==> config.mk <==
export PLATFORM = ihp-sg13g2
export DESIGN_NAME = sr_latch_ctrl
export DESIGN_NICKNAME = d
export VERILOG_FILES = /design/src/rtl/sr_latch_ctrl.sv
export SDC_FILE = /design/constraint.sdc
export NUM_CORES = 1
export LEC_CHECK = 0
export BUFFER_PORTS_ARGS = -buffer_cell sg13g2_buf_2
export CELL_PAD_IN_SITES_DETAIL_PLACEMENT = 2
export CELL_PAD_IN_SITES_GLOBAL_PLACEMENT = 2
export CORE_UTILIZATION = 30
export DETAILED_ROUTE_END_ITERATION = 10
export GPL_TIMING_DRIVEN = 0
export MAX_ROUTING_LAYER = Metal4
export PLACE_DENSITY_LB_ADDON = 0.15
export SLEW_MARGIN = 20
export SYNTH_ARGS = -nofsm -noshare
export SYNTH_HDL_FRONTEND = slang
export SYNTH_SLANG_ARGS = --single-unit
==> constraint.sdc <==
create_clock -name clk -period 1.4 [get_ports clk]
set_clock_uncertainty 0.05 [all_clocks]
set_input_delay 0.07 -clock clk [delete_from_list [all_inputs] [get_ports clk]]
set_output_delay 0.07 -clock clk [all_outputs]
set_load 0.01 [all_outputs]
==> src/rtl/sr_latch_ctrl.sv <==
// rtl/sr_latch_ctrl.sv - round-robin pulse controller driving one shared NAND SR latch
module sr_latch_ctrl #(
  parameter int NREQ    = 4,
  parameter int PULSE_W = 3,
  parameter int GAP_W   = 2
) (
  input  logic            clk,
  input  logic            rst_n,
  input  logic [NREQ-1:0] set_req,
  input  logic [NREQ-1:0] clr_req,
  input  logic            err_clr,
  input  logic            q_fb,
  output logic            s_n,
  output logic            r_n,
  output logic [NREQ-1:0] grant,
  output logic            busy,
  output logic            state_exp,
  output logic            err
);

  localparam int PTR_W = (NREQ > 1) ? $clog2(NREQ) : 1;
  localparam int CMAX  = (PULSE_W > GAP_W) ? PULSE_W : GAP_W;
  localparam int CNT_W = (CMAX > 1) ? $clog2(CMAX) : 1;

  typedef enum logic [1:0] {IDLE, PULSE, GAP} state_t;

  state_t            state;
  logic [CNT_W-1:0]  cnt;
  logic [PTR_W-1:0]  ptr;
  logic [PTR_W-1:0]  sel;
  logic              found;
  logic [NREQ-1:0]   pend;

  assign pend = set_req | clr_req;

  // First pending requester at or after ptr, wrapping around.
  always_comb begin
    found = 1'b0;
    sel   = '0;
    for (int o = 0; o < NREQ; o++) begin
      if (!found && pend[(int'(ptr) + o) % NREQ]) begin
        found = 1'b1;
        sel   = PTR_W'((int'(ptr) + o) % NREQ);
      end
    end
  end

  always_ff @(posedge clk or negedge rst_n) begin
    if (!rst_n) begin
      state     <= IDLE;
      cnt       <= '0;
      ptr       <= '0;
      s_n       <= 1'b1;
      r_n       <= 1'b1;
      grant     <= '0;
      busy      <= 1'b0;
      state_exp <= 1'b0;
      err       <= 1'b0;
    end else begin
      grant <= '0;
      if (err_clr) err <= 1'b0;
      case (state)
        IDLE: begin
          if (found) begin
            state      <= PULSE;
            cnt        <= '0;
            busy       <= 1'b1;
            grant[sel] <= 1'b1;
            ptr        <= (int'(sel) == NREQ - 1) ? '0 : sel + 1'b1;
            // Set wins when a requester asks for both; only one input ever goes low.
            state_exp  <= set_req[sel];
            s_n        <= !set_req[sel];
            r_n        <= set_req[sel];
          end
        end
        PULSE: begin
          if (cnt == CNT_W'(PULSE_W - 1)) begin
            state <= GAP;
            cnt   <= '0;
            s_n   <= 1'b1;
            r_n   <= 1'b1;
          end else begin
            cnt <= cnt + 1'b1;
          end
        end
        GAP: begin
          if (cnt == CNT_W'(GAP_W - 1)) begin
            state <= IDLE;
            cnt   <= '0;
            busy  <= 1'b0;
            // A fresh mismatch overrides a simultaneous clear.
            if (q_fb != state_exp) err <= 1'b1;
          end else begin
            cnt <= cnt + 1'b1;
          end
        end
        default: begin
          state <= IDLE;
          s_n   <= 1'b1;
          r_n   <= 1'b1;
          busy  <= 1'b0;
        end
      endcase
    end
  end

endmodule

# Word level (Yosys, flattened, before mapping)
# Index checks and enable logic that the tools add are counted.
# word_totals
reg_bits,15
input_bits,12
out_inout_bits,9
wordCells,99
# classes
n_addsub,5
order_cmp,6
n_eq_ne,9
n_mux,46
bitwise_logic,6
reduce_logical,18
# op_table
cell,count
1-bit two-way mux,22
2-bit two-way mux,11
"3-bit by 4-bit less-than comparator with 1-bit output, second input constant",3
2-bit case mux with 3 select lines,2
1-bit binary-select mux with 2-bit select,5
1-bit case mux with 3 select lines,3
3-bit AND reduction,3
4-bit two-way mux,2
"2-bit by 1-bit adder with 2-bit output, second input constant",3
"2-bit by 1-bit equality test with 1-bit output, second input constant",3
"2-bit by 3-bit less-than comparator with 1-bit output, second input constant",2
"2-bit != test, second input constant",3
2-bit OR reduction,3
"2-bit adder, second input constant",2
"2-bit equality test, second input constant",2
1-bit logical AND,4
1-bit logical NOT,4
4-bit OR,1
2-bit AND reduction,2
"1-bit AND, first input constant",3
3-bit nonzero test,1
1-bit demux with 2-bit select,1
"2-bit by 1-bit greater-or-equal comparator with 1-bit output, second input constant",1
2-bit logical NOT,1
2 further kinds,3

# Depth between registers and ports, before layout
# Gate-level depths: netlist (run 1).
# logic_depth
depth_word,20
mapped_depth,6
mapped_depth_nobuf,6

# Worst setup path after synthesis (run 1)
# Ideal clock, no wire load.
# synth_timing
kind,reg-to-reg
startpoint,reg ptr[1]
endpoint,reg state_exp
setup_ns,0.122
arrival_time_ns,0.938
required_time_ns,1.228
slack_ns,0.290
stages_incl_launch_ff,7
n_path_buf,0
synth_period_minus_slack_ns,1.110
path_cell_list,dfrbpq_1 > o21ai_1 > and3_1 > o21ai_1 > mux2_1 > mux2_2 > mux2_1
# synth_via
elab_chain_cells,14
elab_cells_between_ends,31
cone_classes,add/sub: 3; mux: 21; reduce/logical: 7
# synth_rtl
element,line,text
from (decl),29,logic [PTR_W-1:0] ptr;
from (signal assigned),69,ptr <= (int'(sel) == NREQ - 1) ? '0 : sel + 1'b1;
2-bit by 1-bit adder with 2-bit output / 1-bit binary-select mux with 2-bit select (equally long branches),"41, 43",
1-bit binary-select mux with 2-bit select / 1-bit two-way mux (equally long branches),41,if (!found && pend[(int'(ptr) + o) % NREQ]) begin
1-bit two-way mux (implied by the code),41,
1-bit two-way mux (implied by the code) / 1-bit logical NOT (equally long branches),41,
1-bit logical AND,41,
1-bit two-way mux,41,
1-bit logical NOT,41,
1-bit logical AND,41,
1-bit two-way mux,41,
1-bit logical NOT,41,
1-bit logical AND,41,
2-bit two-way mux,41,
1-bit binary-select mux with 2-bit select,71,state_exp <= set_req[sel];
1-bit two-way mux (implied by the code),71,
to (signal assigned),71,
to (decl),17,"output logic state_exp,"
# Several ways; a longest one is shown, not always the timed one. The select of a mux whose other input is x is not followed.
# A chain may end at the register's enable or synchronous reset.

# Worst setup path in the final report (run 1)
# layout_timing
startpoint,reg ptr[1]
endpoint,reg s_n
# layout_via
elab_chain_cells,17
elab_cells_between_ends,35
cone_classes,add/sub: 3; eq/ne: 1; mux: 23; reduce/logical: 8
# layout_rtl
element,line,text
2-bit by 1-bit adder with 2-bit output / 1-bit binary-select mux with 2-bit select (equally long branches),"41, 43",
1-bit binary-select mux with 2-bit select / 1-bit two-way mux (equally long branches),41,
1-bit two-way mux (implied by the code),41,
1-bit two-way mux (implied by the code) / 1-bit logical NOT (equally long branches),41,
1-bit logical AND,41,
1-bit two-way mux,41,
1-bit logical NOT,41,
1-bit logical AND,41,
1-bit two-way mux,41,
1-bit logical NOT,41,
1-bit logical AND,41,
2-bit two-way mux,41,
1-bit binary-select mux with 2-bit select,72,s_n <= !set_req[sel];
1-bit two-way mux (implied by the code),72,
1-bit logical NOT,72,
1-bit two-way mux,64,if (found) begin
1-bit case mux with 3 select lines,62,case (state)
to (signal assigned),72,
to (decl),13,"output logic s_n,"
# Several ways; a longest one is shown, not always the timed one. The select of a mux whose other input is x is not followed.

==> impl_table.tex, run 1 <==
\begin{tabular}{lr}
\hline
Metric & Value \\
\hline
\multicolumn{2}{l}{\textbf{Outcome}} \\
Status & completed \\
\multicolumn{2}{l}{\textbf{Detailed routing}} \\
1st-pass router iterations & 2 \\
Antenna Nets Post-Route & 0 \\
DRC violations left & 0 \\
Iteration-0 DRC count of the detailed router & 22 \\
Avg WL per Cell & 24.05 um \\
Final wirelength & between 2000 and 3000 um \\
Via-per-instance ratio & $\sim$5.6 \\
Number of vias after detailed routing & approximately 700 \\
\multicolumn{2}{l}{\textbf{Floorplan}} \\
Core region area & 0.004703 mm\^{}2 \\
Effective utilization at floorplan & 0.3086 \\
Row count & 18 \\
Overall die width & 104.6 um \\
Die footprint & $\sim$0.011 mm\^{}2 \\
Number of tap cells added at floorplan & 0 \\
Chip height & between 100 and 150 um \\
Count of boundary I/O pins & 21 \\
\multicolumn{2}{l}{\textbf{Power}} \\
Power per unit of standard cell area & 897.0 mW/mm\^{}2 \\
Peak supply drop & between 0.002 and 0.003 V \\
Leakage power & between 150 and 200 nW \\
\multicolumn{2}{l}{\textbf{Timing}} \\
Min Tclk post-route & 1.253 ns \\
Highest attainable clock frequency & 798.1 MHz \\
Pins over their fanout limit & 0 \\
Setup TNS & 0 ns \\
Number of failing setup endpoints in the final timing report & 0 \\
Tightest Pin Transition & between 0.3 and 0.4 ns \\
Count of final max-slew check failures & 0 \\
Max-Slew Margin vs Limit & 0.8701 \\
Number of failing hold endpoints at the final stage & 0 \\
RSZ-0062 raised after global routing & false \\
Portion of the clock cycle consumed by the worst path in the final layout & 0.8950 \\
\multicolumn{2}{l}{\textbf{Final layout}} \\
Diode count & 0 \\
Final cell count without fillers & about 120 \\
Proportion of layout cells with a drive suffix above 1 & 0.2231 \\
Number of nets at the end of the flow & between 100 and 150 \\
Post-route standard cell area excluding fillers & roughly 0.0017 mm\^{}2 \\
Area added between synthesis and finish & 19.62\% \\
\multicolumn{2}{l}{\textbf{Clocking}} \\
CTS clock-pin slew for the worst setup and hold paths & 0.04 ns \\
Clk root buf & sg13g2\_buf\_2 \\
Count of buffers added by post-CTS timing repair for setup & 0 \\
Deepest level of the CTS H-tree & 2 \\
Cells resized by post-CTS repair & 0 \\
TritonCTS buffer count & 5 \\
Number of buffers inserted for hold repair after clock tree synthesis & 1 \\
Number of sinks driven by the clock tree & 15 \\
CTS tree & done \\
Source-to-sink clock delay at the later pin of the worst-skew pair & roughly 0.19 ns \\
Longest Clk Path Bufs & 2 \\
\multicolumn{2}{l}{\textbf{Synthesis}} \\
Syn\_area\_per\_cell & $\sim$16 um\^{}2 \\
Number of distinct library cells after synthesis & 24 \\
Synth warnings & 1 \\
Dominant cells by area after synthesis & sg13g2\_dfrbpq\_1, sg13g2\_o21ai\_1, sg13g2\_mux2\_1 \\
Cell taking the most area after synthesis & sg13g2\_dfrbpq\_1 \\
Most common cell in the netlist & sg13g2\_dfrbpq\_1 \\
Synthesized instance count & 89 \\
Predominant post-synthesis flop cell & sg13g2\_dfrbpq\_1 \\
Flip-flop and latch count after synthesis & 15 \\
Post-synth design cell area & 0.001452 mm\^{}2 \\
Area share of the largest cell type after synthesis & 0.5063 \\
Nets in the synthesized netlist & between 100 and 150 \\
Commonest cells in the synthesized netlist & sg13g2\_dfrbpq\_1, sg13g2\_o21ai\_1, sg13g2\_inv\_1, sg13g2\_nor2\_1, sg13g2\_nand2\_1 \\
Share of synthesized area occupied by flip-flops and latches & 0.5063 \\
\multicolumn{2}{l}{\textbf{Worst setup path}} \\
Slowest stage cell, crit path & sg13g2\_dfrbpq\_1 \\
Critical path data required time & around 1.4 ns \\
Capture instance of the worst register-to-register path & s\_n\$\_DFFE\_PN1P\_ \\
Critical path buffers and inverters & 0 \\
Data arrival time of the worst path & 1.27 ns \\
Largest delay contributor family on the critical path & multiplexers \\
Number of cells traversed by the worst register-to-register path & 6 \\
Kind of start point of the critical path & register \\
Type of the worst setup path & reg2reg \\
Series of cell instances along the critical path & o21ai\_1 > and3\_1 > o21ai\_1 > mux2\_1 > mux2\_2 > mux2\_1 \\
Reg2reg start & ptr[1]\$\_DFFE\_PN0P\_ \\
Crit path capture type & register \\
Max FO, Critical Path & 5 \\
Delay of the slowest critical-path stage & between 0.2 and 0.25 ns \\
Flop-to-flop setup slack & 0.15 ns \\
\multicolumn{2}{l}{\textbf{Placement}} \\
Area after detailed placement & between 0.0015 and 0.002 mm\^{}2 \\
Detailed-placement wirelength estimate & between 2000 and 2500 um \\
Cell Count Post-Placement & around 110 \\
Last weighted congestion value of the routability-driven placer & 0.5589 \\
Count of input and output buffers & 20 \\
\multicolumn{2}{l}{\textbf{Global route}} \\
Total overflow reported by the global router & 0 \\
Initial antenna violation count & 0 \\
Global-route usage over all layers & 0.05774 \\
Via count of the first global-routing pass & between 700 and 800 \\
Pin count of the biggest net entering global routing & 9 \\
Wire length of the first global-routing pass & between 4000 and 5000 um \\
\multicolumn{2}{l}{\textbf{Worst hold path}} \\
Number of cells on the worst hold path & 4 \\
Worst Hold Endpoint & err\$\_DFF\_PN0\_ \\
Min-Delay Startpoint & q\_fb \\
Type of the tightest min-delay check & in2reg \\
\multicolumn{2}{l}{\textbf{Job}} \\
Maximum capacitance violations & 0 \\
\hline
\end{tabular}
-- tightest hold or removal path, cell delays in order --
cell            delay, ns
sg13g2_buf_2         0.06
sg13g2_xor2_1        0.07
sg13g2_nand4_1       0.05
sg13g2_o21ai_1       0.04
-- per-layer routing --
layer	wire length (um)	GRT usage	up-vias
Metal1	-	-	382
Metal2	1704	0.1042	299
Metal3	1197	0.06609	2
Metal4	8	0	0
Metal5	0	-	-
-- final cells by class --
cell class	instances	area [um^2]
fillers	336	2967
flip-flops and latches	15	734.8
multi-input cells	64	658.6
repair buffers	26	234.1
clock buffers	5	45.36
inverters	8	43.55
plain buffers	2	14.52
clock inverters	1	5.443
-- where the power goes --
group	switching, W	internal (W)
combinational	0.000278	0.000250
sequential	0.0000736	0.000787
clock	0.0000962	0.0000727
total	0.000448	0.00111
-- through the flow --
step / hold WS (ns) / power (W) / setup slack, ns / utilization
after global routing: 0.09474 / 0.001678 / 0.01953 / 0.3692
final: 0.09725 / 0.001558 / 0.1470 / 0.3692
after floorplan: 0.1010 / 0.001220 / 0.2901 / -
after CTS: 0.08836 / 0.001584 / 0.1245 / 0.3692
after global placement: 0.1631 / 0.001376 / 0.1320 / 0.3472
after detailed placement: 0.1645 / 0.001407 / 0.09364 / 0.3549
-- registers in the layout, summed over array words and instances (netlist names) --
name,count
state_exp,1
ptr,2
busy,1
grant,4
r_n,1
cnt,2
err,1
state,2
s_n,1
-- how the worst max path moves through the flow --
stage / start / end / slack, ns / depth (start not counted)
after floorplan: ptr[1]$_DFFE_PN0P_ / state_exp$_DFFE_PN0P_ / 0.29 / 6
after global placement: set_req[3] / state_exp$_DFFE_PN0P_ / 0.13 / 5
after detailed placement: set_req[2] / s_n$_DFFE_PN1P_ / 0.09 / 6
after CTS: ptr[1]$_DFFE_PN0P_ / state_exp$_DFFE_PN0P_ / 0.12 / 6
after global routing: ptr[1]$_DFFE_PN0P_ / state_exp$_DFFE_PN0P_ / 0.02 / 6
final: ptr[1]$_DFFE_PN0P_ / s_n$_DFFE_PN1P_ / 0.15 / 6
-- kinds of logic (layout without fill, tap and decap cells) --
family / Yosys count / after routing / share of synthesized area
DFF: 15 / 15 / 0.5063
xor gates and xnor gates: 3 / 3 / 0.03000
muxes: 5 / 5 / 0.06375
AOI/OAI and AO/OA: 21 / 21 / 0.1437
and+or+nand+nor: 35 / 35 / 0.2163
buffers and inverters: 10 / 42 / 0.04000
-- cells in the final DEF, fill, tap and decap left out, drive strengths merged --
cell          n
a21o          3
a21oi         5
a22oi         1
and2          1
and3          3
buf          32
dfrbpq       15
dlygate4sd3   1
inv           9
mux2          5
nand2         6
nand2b        1
nand3         3
nand3b        1
nand4         2
nor2          7
nor2b         2
nor3          5
nor4          1
o21ai        12
or2           3
xnor2         1
xor2          2
Note: power is estimated with default switching activity, not from simulation.
==> run 2, diff against run 1 <==
Settings changed: ABC_AREA set to 1, CORE_ASPECT_RATIO set to 1.5.
==> run 2 against run 1 <==
  * The run now ends with setup timing unresolved
  * Final cell count grew 57%
  * Worst setup slack got worse by 0.16 ns
  * Sequential share of layout area is 12 points lower
  * Largest cell class is now multi-input gates
  * Clock-buffer cell count unchanged
  * Global-route usage grew 1.5 points
  * Total power is 56% higher
  * Register-to-register slack worse by 0.16 ns
==> impl_table.tex, run 2 <==
\begin{tabular}{lr}
\hline
Metric & Value \\
\hline
\multicolumn{2}{l}{\textbf{Synthesis}} \\
Post-synth design cell area & 0.001822 mm\^{}2 (+26\%) \\
Cell taking the most area after synthesis & sg13g2\_dfrbpq\_1 \\
Area share of the largest cell type after synthesis & 0.4034 (-0.1029) \\
Number of distinct library cells after synthesis & 19 (-21\%) \\
Synthesized instance count & 140 (+57\%) \\
Syn\_area\_per\_cell & 13.01 um\^{}2 (-20\%) \\
Share of synthesized area occupied by flip-flops and latches & 0.4034 (-0.1029) \\
Flip-flop and latch count after synthesis & 15 (unchanged) \\
Dominant cells by area after synthesis & sg13g2\_dfrbpq\_1, sg13g2\_nand2\_1, sg13g2\_nor2\_1 \\
Most common cell in the netlist & sg13g2\_nand2\_1 \\
Commonest cells in the synthesized netlist & sg13g2\_nand2\_1, sg13g2\_nor2\_1, sg13g2\_inv\_1, sg13g2\_dfrbpq\_1, sg13g2\_nand3\_1 \\
Synth warnings & 1 (unchanged) \\
Predominant post-synthesis flop cell & sg13g2\_dfrbpq\_1 \\
Nets in the synthesized netlist & 152 (+50\%) \\
\multicolumn{2}{l}{\textbf{Timing}} \\
Highest attainable clock frequency & 706.2 MHz (-12\%) \\
Number of failing setup endpoints in the final timing report & 4 (+4) \\
RSZ-0062 raised after global routing & true \\
Final WS setup & -0.01596 ns (-0.1630 ns) \\
Count of final max-slew check failures & 0 (unchanged) \\
Number of failing hold endpoints at the final stage & 0 (unchanged) \\
Max-Slew Margin vs Limit & 0.8966 (+0.02657) \\
Min Tclk post-route & 1.416 ns (+0.1630 ns) \\
Fin Hold WS & 0.07939 ns (-0.01786 ns) \\
Setup TNS & -0.04967 ns (-0.04967 ns) \\
Tightest Pin Transition & 0.2592 ns (-0.06662 ns) \\
Pins over their fanout limit & 0 (unchanged) \\
Portion of the clock cycle consumed by the worst path in the final layout & 1.011 (+0.1164) \\
\multicolumn{2}{l}{\textbf{Final layout}} \\
Final cell count without fillers & 190 (+57\%) \\
Flip-flop count of the largest register after layout & 4 (unchanged) \\
Diode count & 0 (unchanged) \\
Number of nets at the end of the flow & 203 (+51\%) \\
Area added between synthesis and finish & 32.57\% \\
Commonest cells after routing, fill and taps aside & sg13g2\_nand2\_1, sg13g2\_buf\_2, sg13g2\_nand2\_2, sg13g2\_buf\_1, sg13g2\_inv\_1 \\
Proportion of layout cells with a drive suffix above 1 & 0.3684 (+0.1453) \\
Post-route standard cell area excluding fillers & 0.002415 mm\^{}2 (+39\%) \\
Number of filler instances in the final layout & 425 (+26\%) \\
Register containing the most flip-flops in the final layout & grant \\
\multicolumn{2}{l}{\textbf{Job}} \\
Maximum capacitance violations & 0 (unchanged) \\
\multicolumn{2}{l}{\textbf{Global route}} \\
Via count of the first global-routing pass & 1,083 (+36\%) \\
Global-route usage over all layers & 0.07236 (+0.01463) \\
Pin count of the biggest net entering global routing & 9 (unchanged) \\
Initial antenna violation count & 0 (unchanged) \\
Total overflow reported by the global router & 0 (unchanged) \\
Wire length of the first global-routing pass & 7192 um (+50\%) \\
\multicolumn{2}{l}{\textbf{Detailed routing}} \\
Via-per-instance ratio & 5.342 (-5.4\%) \\
DRC violations left & 0 (unchanged) \\
1st-pass router iterations & 4 (+2) \\
Number of vias after detailed routing & 1,015 (+49\%) \\
Final wirelength & 4538 um (+56\%) \\
Iteration-0 DRC count of the detailed router & 63 (+190\%) \\
Antenna Nets Post-Route & 0 (unchanged) \\
Avg WL per Cell & 23.88 um (-0.69\%) \\
\multicolumn{2}{l}{\textbf{Worst setup path}} \\
Flop-to-flop setup slack & -0.02 ns (-0.16 ns) \\
Series of cell instances along the critical path & buf\_16 > inv\_8 > buf\_16 > nand2\_2 > buf\_1 > nand3\_1 > nand2\_1 > nand2\_1 > nand3\_1 > nand2\_2 > buf\_2 > nand2\_2 > buf\_1 > nand3\_1 > o21ai\_1 \\
Critical path buffers and inverters & 6 (+6) \\
Data arrival time of the worst path & 1.42 ns (+0.15 ns) \\
Delay of the slowest critical-path stage & 0.21 ns (-0.03 ns) \\
Kind of start point of the critical path & register \\
Largest delay contributor family on the critical path & simple AND/OR/NAND/NOR gates \\
Critical path data required time & 1.41 ns (about the same) \\
Crit path capture type & register \\
Max FO, Critical Path & 8 (+3) \\
Type of the worst setup path & reg2reg \\
Capture instance of the worst register-to-register path & ptr[1]\$\_DFFE\_PN0P\_ \\
Reg2reg start & ptr[0]\$\_DFFE\_PN0P\_ \\
Slowest stage cell, crit path & sg13g2\_dfrbpq\_2 \\
Number of cells traversed by the worst register-to-register path & 15 (+9) \\
\multicolumn{2}{l}{\textbf{Floorplan}} \\
Overall die width & 98.63 um (-5.7\%) \\
Count of boundary I/O pins & 21 (unchanged) \\
Chip height & 130.4 um (+25\%) \\
Effective utilization at floorplan & 0.3169 (+0.008277) \\
Row count & 24 (+6) \\
Die footprint & 0.01286 mm\^{}2 (+18\%) \\
Number of tap cells added at floorplan & 0 (unchanged) \\
Core region area & 0.005748 mm\^{}2 (+22\%) \\
\multicolumn{2}{l}{\textbf{Clocking}} \\
CTS clock-pin slew for the worst setup and hold paths & 0.04 ns (about the same) \\
Longest Clk Path Bufs & 2 (unchanged) \\
CTS tree & done \\
Source-to-sink clock delay at the later pin of the worst-skew pair & 0.18 ns (about the same) \\
Clk root buf & sg13g2\_buf\_4 \\
Number of sinks driven by the clock tree & 15 (unchanged) \\
TritonCTS buffer count & 5 (unchanged) \\
Deepest level of the CTS H-tree & 2 (unchanged) \\
\multicolumn{2}{l}{\textbf{Worst hold path}} \\
Min-Delay Startpoint & q\_fb \\
Number of cells on the worst hold path & 4 (unchanged) \\
Worst Hold Endpoint & err\$\_DFF\_PN0\_ \\
Type of the tightest min-delay check & in2reg \\
\multicolumn{2}{l}{\textbf{Outcome}} \\
Failing checks & setup timing \\
Status & complete, but fails checks \\
\multicolumn{2}{l}{\textbf{Placement}} \\
Cell Count Post-Placement & 164 (+44\%) \\
Last weighted congestion value of the routability-driven placer & 0.5746 (+2.8\%) \\
Count of input and output buffers & 20 (unchanged) \\
Detailed-placement wirelength estimate & 3508 um (+48\%) \\
Area after detailed placement & 0.002032 mm\^{}2 (+22\%) \\
\multicolumn{2}{l}{\textbf{Power}} \\
Peak supply drop & 0.01374 V (+380\%) \\
Power per unit of standard cell area & 1006 mW/mm\^{}2 (+12\%) \\
Leakage power & 212.7 nW (+14\%) \\
\hline
\end{tabular}
-- run 2: changes by cell type after synthesis, moves of 4 or more --
cell / previous run / this run
sg13g2_nand2_1: 6 / 31
sg13g2_nor2_1: 7 / 21
sg13g2_nand2_2: 0 / 11
sg13g2_nand3_1: 3 / 13
sg13g2_inv_1: 8 / 17
sg13g2_mux2_1: 4 / 0
sg13g2_o21ai_1: 12 / 8
-- run 2: area by class of cell --
| class | count | area [um^2] | share of cell area |
|---|---|---|---|
| Clock inverter | 1 | 5.443 | 0.002254 |
| Timing Repair Buffer | 45 | 459.0 | 0.1901 |
| Sequential cell | 15 | 736.6 | 0.3050 |
| Clock buffer | 5 | 72.58 | 0.03005 |
| Inverter | 18 | 112.5 | 0.04658 |
| Multi-Input combinational cell | 106 | 1029 | 0.4260 |
-- run 2: worst max path at each step --
stage | start | end | slack (ns) | depth (start not counted)
after detailed placement | ptr[0]$_DFFE_PN0P_ | r_n$_DFFE_PN1P_ | -0.49 | 17
after floorplan | ptr[0]$_DFFE_PN0P_ | state_exp$_DFFE_PN0P_ | 0.19 | 15
after global routing | ptr[0]$_DFFE_PN0P_ | s_n$_DFFE_PN1P_ | -0.15 | 17
final | ptr[0]$_DFFE_PN0P_ | ptr[1]$_DFFE_PN0P_ | -0.02 | 15
after CTS | ptr[0]$_DFFE_PN0P_ | s_n$_DFFE_PN1P_ | 0.0006 | 16
after global placement | ptr[0]$_DFFE_PN0P_ | r_n$_DFFE_PN1P_ | -0.001 | 12
-- run 2: repair_timing --
action                                  in CTS  in global routing
resized for setup                           23                 11
pin swaps                                    9                 14
hold buffers                                 1                  0
endpoints found under the hold margin        1                  0
gates cloned                                 0                  0
setup buffers                               14                  9
endpoints found under the setup margin      14                 12
-- run 2: kinds of logic (layout without fill, tap and decap cells) --
| kind of cell | count (synthesis) | count (layout) | synth area share |
|---|---|---|---|
| AOI/OAI and AO/OA | 12 | 12 | 0.06472 |
| xor gates and xnor gates | 3 | 3 | 0.02390 |
| buffers and inverters | 19 | 69 | 0.08566 |
| and+or+nand+nor | 91 | 91 | 0.4223 |
| DFF | 15 | 15 | 0.4034 |
-- run 2: metrics by stage --
step / util / setup WS (ns) / total power (W)
after floorplan: - / 0.1905 / 0.001578
after global placement: 0.3485 / -0.001181 / 0.001835
after detailed placement: 0.3535 / -0.4865 / 0.001877
after CTS: 0.4044 / 0.0005614 / 0.002334
after global routing: 0.4201 / -0.1512 / 0.002623
final: 0.4201 / -0.01596 / 0.002429
-- run 2: where the power goes --
group	internal [W]	switching, W	total, W
Combinational	0.000565	0.000721	0.00129
Clock	0.000133	0.000102	0.000235
Sequential	0.000836	0.0000711	0.000908
Total	0.00153	0.000895	0.00243
-- run 2: layer usage --
layer	track usage	wire length (um)
Metal5	-	0
Metal4	0	69
Metal3	0.05841	1433
Metal2	0.1622	3035
-- run 2: worst reg2reg max path, stage delays in order, from the launching register on --
cell             delay, ns
sg13g2_dfrbpq_2       0.21
sg13g2_buf_16         0.09
sg13g2_inv_8          0.03
sg13g2_buf_16         0.07
sg13g2_nand2_2        0.05
sg13g2_buf_1          0.07
sg13g2_nand3_1        0.09
sg13g2_nand2_1        0.05
sg13g2_nand2_1        0.05
sg13g2_nand3_1        0.07
sg13g2_nand2_2        0.08
sg13g2_buf_2          0.10
sg13g2_nand2_2        0.04
sg13g2_buf_1          0.08
sg13g2_nand3_1        0.09
sg13g2_o21ai_1        0.06
==> run 3, diff against run 2 <==
Settings changed: CORE_ASPECT_RATIO 1.5 to unset, CORE_UTILIZATION 30 to 34.
Clock period 1.4 ns to 1.5 ns, I/O delays scaled along.
==> run 3 against run 2 <==
  * The flow still finishes with violations (setup timing)
  * Combinational power is essentially flat
  * Fmax shrank 9.7%
  * Sequential power shrank 5.7%
  * Largest cell class unchanged
  * Sequential share of layout area shrank 0.78 points
  * Global-route usage grew 1.2 points
  * Hold slack gained 0.031 ns
==> impl_table.tex, run 3 (synthesis results as in run 2) <==
\begin{tabular}{lr}
\hline
Metric & Value \\
\hline
\multicolumn{2}{l}{\textbf{Worst setup path}} \\
Number of cells traversed by the worst register-to-register path & 15 (unchanged) \\
Capture instance of the worst register-to-register path & grant[2]\$\_DFF\_PN0\_ \\
Kind of start point of the critical path & register \\
Critical path data required time & 1.51 ns (+0.10 ns) \\
Flop-to-flop setup slack & -0.07 ns (-0.05 ns) \\
Crit path capture type & register \\
Type of the worst setup path & reg2reg \\
Data arrival time of the worst path & 1.58 ns (+0.16 ns) \\
Reg2reg start & ptr[0]\$\_DFFE\_PN0P\_ \\
Max FO, Critical Path & 8 (unchanged) \\
\multicolumn{2}{l}{\textbf{Global route}} \\
Via count of the first global-routing pass & 1,222 (+13\%) \\
Wire length of the first global-routing pass & 7963 um (+11\%) \\
Global-route usage over all layers & 0.08486 (+0.01249) \\
Pin count of the biggest net entering global routing & 9 (unchanged) \\
Initial antenna violation count & 0 (unchanged) \\
Metal2 track demand over resource in global routing & 0.1506 (-0.01167) \\
Total overflow reported by the global router & 0 (unchanged) \\
Metal3 capacity usage during global routing & 0.09910 (+0.04069) \\
Metal4 demand-to-capacity share in global routing & 0 (unchanged) \\
Grt peak-use layer & Metal2 \\
\multicolumn{2}{l}{\textbf{Floorplan}} \\
Effective utilization at floorplan & 0.3694 (+0.05247) \\
Row count & 18 (-25\%) \\
Overall die width & 108.2 um (+9.7\%) \\
Chip height & 108.2 um (-17\%) \\
Die footprint & 0.01171 mm\^{}2 (-9.0\%) \\
Core region area & 0.004932 mm\^{}2 (-14\%) \\
Number of tap cells added at floorplan & 0 (unchanged) \\
Count of boundary I/O pins & 21 (unchanged) \\
\multicolumn{2}{l}{\textbf{Timing}} \\
Setup TNS & -0.4018 ns (-0.3522 ns) \\
Tightest Pin Transition & 0.2414 ns (-0.01775 ns) \\
Pins over their fanout limit & 0 (unchanged) \\
Highest attainable clock frequency & 637.6 MHz (-9.7\%) \\
Min Tclk post-route & 1.568 ns (+0.1524 ns) \\
Number of failing setup endpoints in the final timing report & 8 (+4) \\
Portion of the clock cycle consumed by the worst path in the final layout & 1.046 (+0.03415) \\
RSZ-0062 raised after global routing & true \\
Number of failing hold endpoints at the final stage & 0 (unchanged) \\
Count of final max-slew check failures & 0 (unchanged) \\
Max-Slew Margin vs Limit & 0.9037 (+0.007080) \\
Final WS setup & -0.06833 ns (-0.05237 ns) \\
\multicolumn{2}{l}{\textbf{Power}} \\
Peak supply drop & 0.008052 V (-41\%) \\
Fraction of power consumed by the clock network & 0.094 (-0.003) \\
Power share of the sequential group & 0.357 (-0.017) \\
Power per unit of standard cell area & 966.3 mW/mm\^{}2 (-3.9\%) \\
Leakage power & 161.4 nW (-24\%) \\
Total power & 0.002395 W (-1.4\%) \\
Net switching power & 0.0009290 W (+3.8\%) \\
Combinational group share of total power & 0.549 (+0.020) \\
Sw frac & 0.3879 (+0.01954) \\
P\_int & 0.001466 W (-4.4\%) \\
\multicolumn{2}{l}{\textbf{Clocking}} \\
Longest Clk Path Bufs & 2 (unchanged) \\
Source-to-sink clock delay at the later pin of the worst-skew pair & 0.18 ns (about the same) \\
CTS tree & done \\
CTS clock-pin slew for the worst setup and hold paths & 0.04 ns (about the same) \\
Clk root buf & sg13g2\_buf\_4 \\
Deepest level of the CTS H-tree & 2 (unchanged) \\
Number of sinks driven by the clock tree & 15 (unchanged) \\
TritonCTS buffer count & 5 (unchanged) \\
\multicolumn{2}{l}{\textbf{Detailed routing}} \\
Number of vias after detailed routing & 1,155 (+14\%) \\
DRC violations left & 0 (unchanged) \\
Iteration-0 DRC count of the detailed router & 69 (+9.5\%) \\
Via-per-instance ratio & 5.775 (+8.1\%) \\
Antenna Nets Post-Route & 0 (unchanged) \\
Final wirelength & 5459 um (+20\%) \\
1st-pass router iterations & 4 (unchanged) \\
Avg WL per Cell & 27.30 um (+14\%) \\
\multicolumn{2}{l}{\textbf{Outcome}} \\
Status & complete, but fails checks \\
Failing checks & setup timing \\
\multicolumn{2}{l}{\textbf{Final layout}} \\
Number of nets at the end of the flow & 213 (+4.9\%) \\
Proportion of layout cells with a drive suffix above 1 & 0.3450 (-0.02342) \\
Register containing the most flip-flops in the final layout & grant \\
Diode count & 0 (unchanged) \\
Area of combinational cells with multiple inputs & 0.001014 mm\^{}2 (-1.4\%) \\
Commonest cells after routing, fill and taps aside & sg13g2\_buf\_1, sg13g2\_nand2\_1, sg13g2\_buf\_2, sg13g2\_nand2\_2, sg13g2\_inv\_1 \\
Storage element area & 736.6 um\^{}2 (unchanged) \\
Most common cell after layout, fill and taps aside & sg13g2\_buf\_1 \\
Flip-flop count of the largest register after layout & 4 (unchanged) \\
Area added between synthesis and finish & 36.06\% \\
Number of filler instances in the final layout & 345 (-19\%) \\
\multicolumn{2}{l}{\textbf{Worst hold path}} \\
Number of cells on the worst hold path & 4 (unchanged) \\
Min-Delay Startpoint & q\_fb \\
Type of the tightest min-delay check & in2reg \\
Worst Hold Endpoint & err\$\_DFF\_PN0\_ \\
\multicolumn{2}{l}{\textbf{Placement}} \\
Last weighted congestion value of the routability-driven placer & 0.6082 (+5.8\%) \\
Count of input and output buffers & 20 (unchanged) \\
Detailed-placement wirelength estimate & 3429 um (-2.2\%) \\
\multicolumn{2}{l}{\textbf{Job}} \\
Maximum capacitance violations & 0 (unchanged) \\
\hline
\end{tabular}
-- run 3: layout make-up --
type / count / share of cell area
clock buffer: 5 / 0.02928
clock inverter: 1 / 0.002196
inverter: 18 / 0.04612
multi-input combinational: 106 / 0.4092
sequential: 15 / 0.2972
timing repair buffer: 55 / 0.2160
-- run 3: per-layer routing --
layer / vias to the layer above / wire length (um)
Metal1: 575 / -
Metal2: 565 / 2976
Metal3: 15 / 2395
Metal4: 0 / 88
Metal5: - / 0
-- run 3: worst max path at each step --
stage,start,cells past startpoint,endpoint
after global routing,ptr[0]$_DFFE_PN0P_,15,grant[2]$_DFF_PN0_
after floorplan,ptr[0]$_DFFE_PN0P_,15,state_exp$_DFFE_PN0P_
final,ptr[0]$_DFFE_PN0P_,15,grant[2]$_DFF_PN0_
after global placement,ptr[0]$_DFFE_PN0P_,14,state_exp$_DFFE_PN0P_
after CTS,ptr[0]$_DFFE_PN0P_,13,cnt[0]$_DFFE_PN0P_
after detailed placement,ptr[0]$_DFFE_PN0P_,15,r_n$_DFFE_PN1P_
-- run 3: what timing repair did --
item	in CTS	in global routing
resized for setup	18	15
setup buffers	18	16
hold endpoints to repair	1	0
gates cloned	0	0
hold buffers	1	0
pin swaps	8	12
setup endpoints to repair	14	14
-- run 3: power by group through the flow --
| stage | clock, W | combinational [W] | sequential (W) |
|---|---|---|---|
| 2_1_floorplan | 0 | 0.000622 | 0.000851 |
| 3_3_place_gp | 0 | 0.000847 | 0.000845 |
| 3_5_place_dp | 0 | 0.000903 | 0.000850 |
| 4_1_cts | 0.000229 | 0.00116 | 0.000847 |
| 5_1_grt | 0.000250 | 0.00145 | 0.000868 |
| 6_report | 0.000224 | 0.00131 | 0.000856 |
-- run 3: critical path, stage by stage, from the launching register on --
cell	delay, ns
sg13g2_dfrbpq_2	0.22
sg13g2_buf_16	0.09
sg13g2_inv_8	0.03
sg13g2_buf_16	0.07
sg13g2_nand2_2	0.05
sg13g2_nand2_2	0.08
sg13g2_buf_1	0.09
sg13g2_o21ai_1	0.11
sg13g2_nand2_1	0.11
sg13g2_nand3_1	0.09
sg13g2_buf_4	0.12
sg13g2_nand2_2	0.06
sg13g2_buf_1	0.08
sg13g2_buf_1	0.07
sg13g2_buf_1	0.08
sg13g2_nor2_1	0.06
-- run 3: metrics by stage --
step / worst slack (ns) / std cells / instance area, um^2 / utilization / hold slack [ns]
after floorplan: 0.2905 / 140 / 1822 / - / 0.1060
after global placement: 0.1126 / 160 / 2003 / 0.4062 / 0.1694
after detailed placement: -0.4466 / 164 / 2032 / 0.4121 / 0.1738
after CTS: -0.005133 / 188 / 2361 / 0.4787 / 0.1007
after global routing: -0.1868 / 200 / 2478 / 0.5026 / 0.1283
final: -0.06833 / 200 / 2478 / 0.5026 / 0.1107
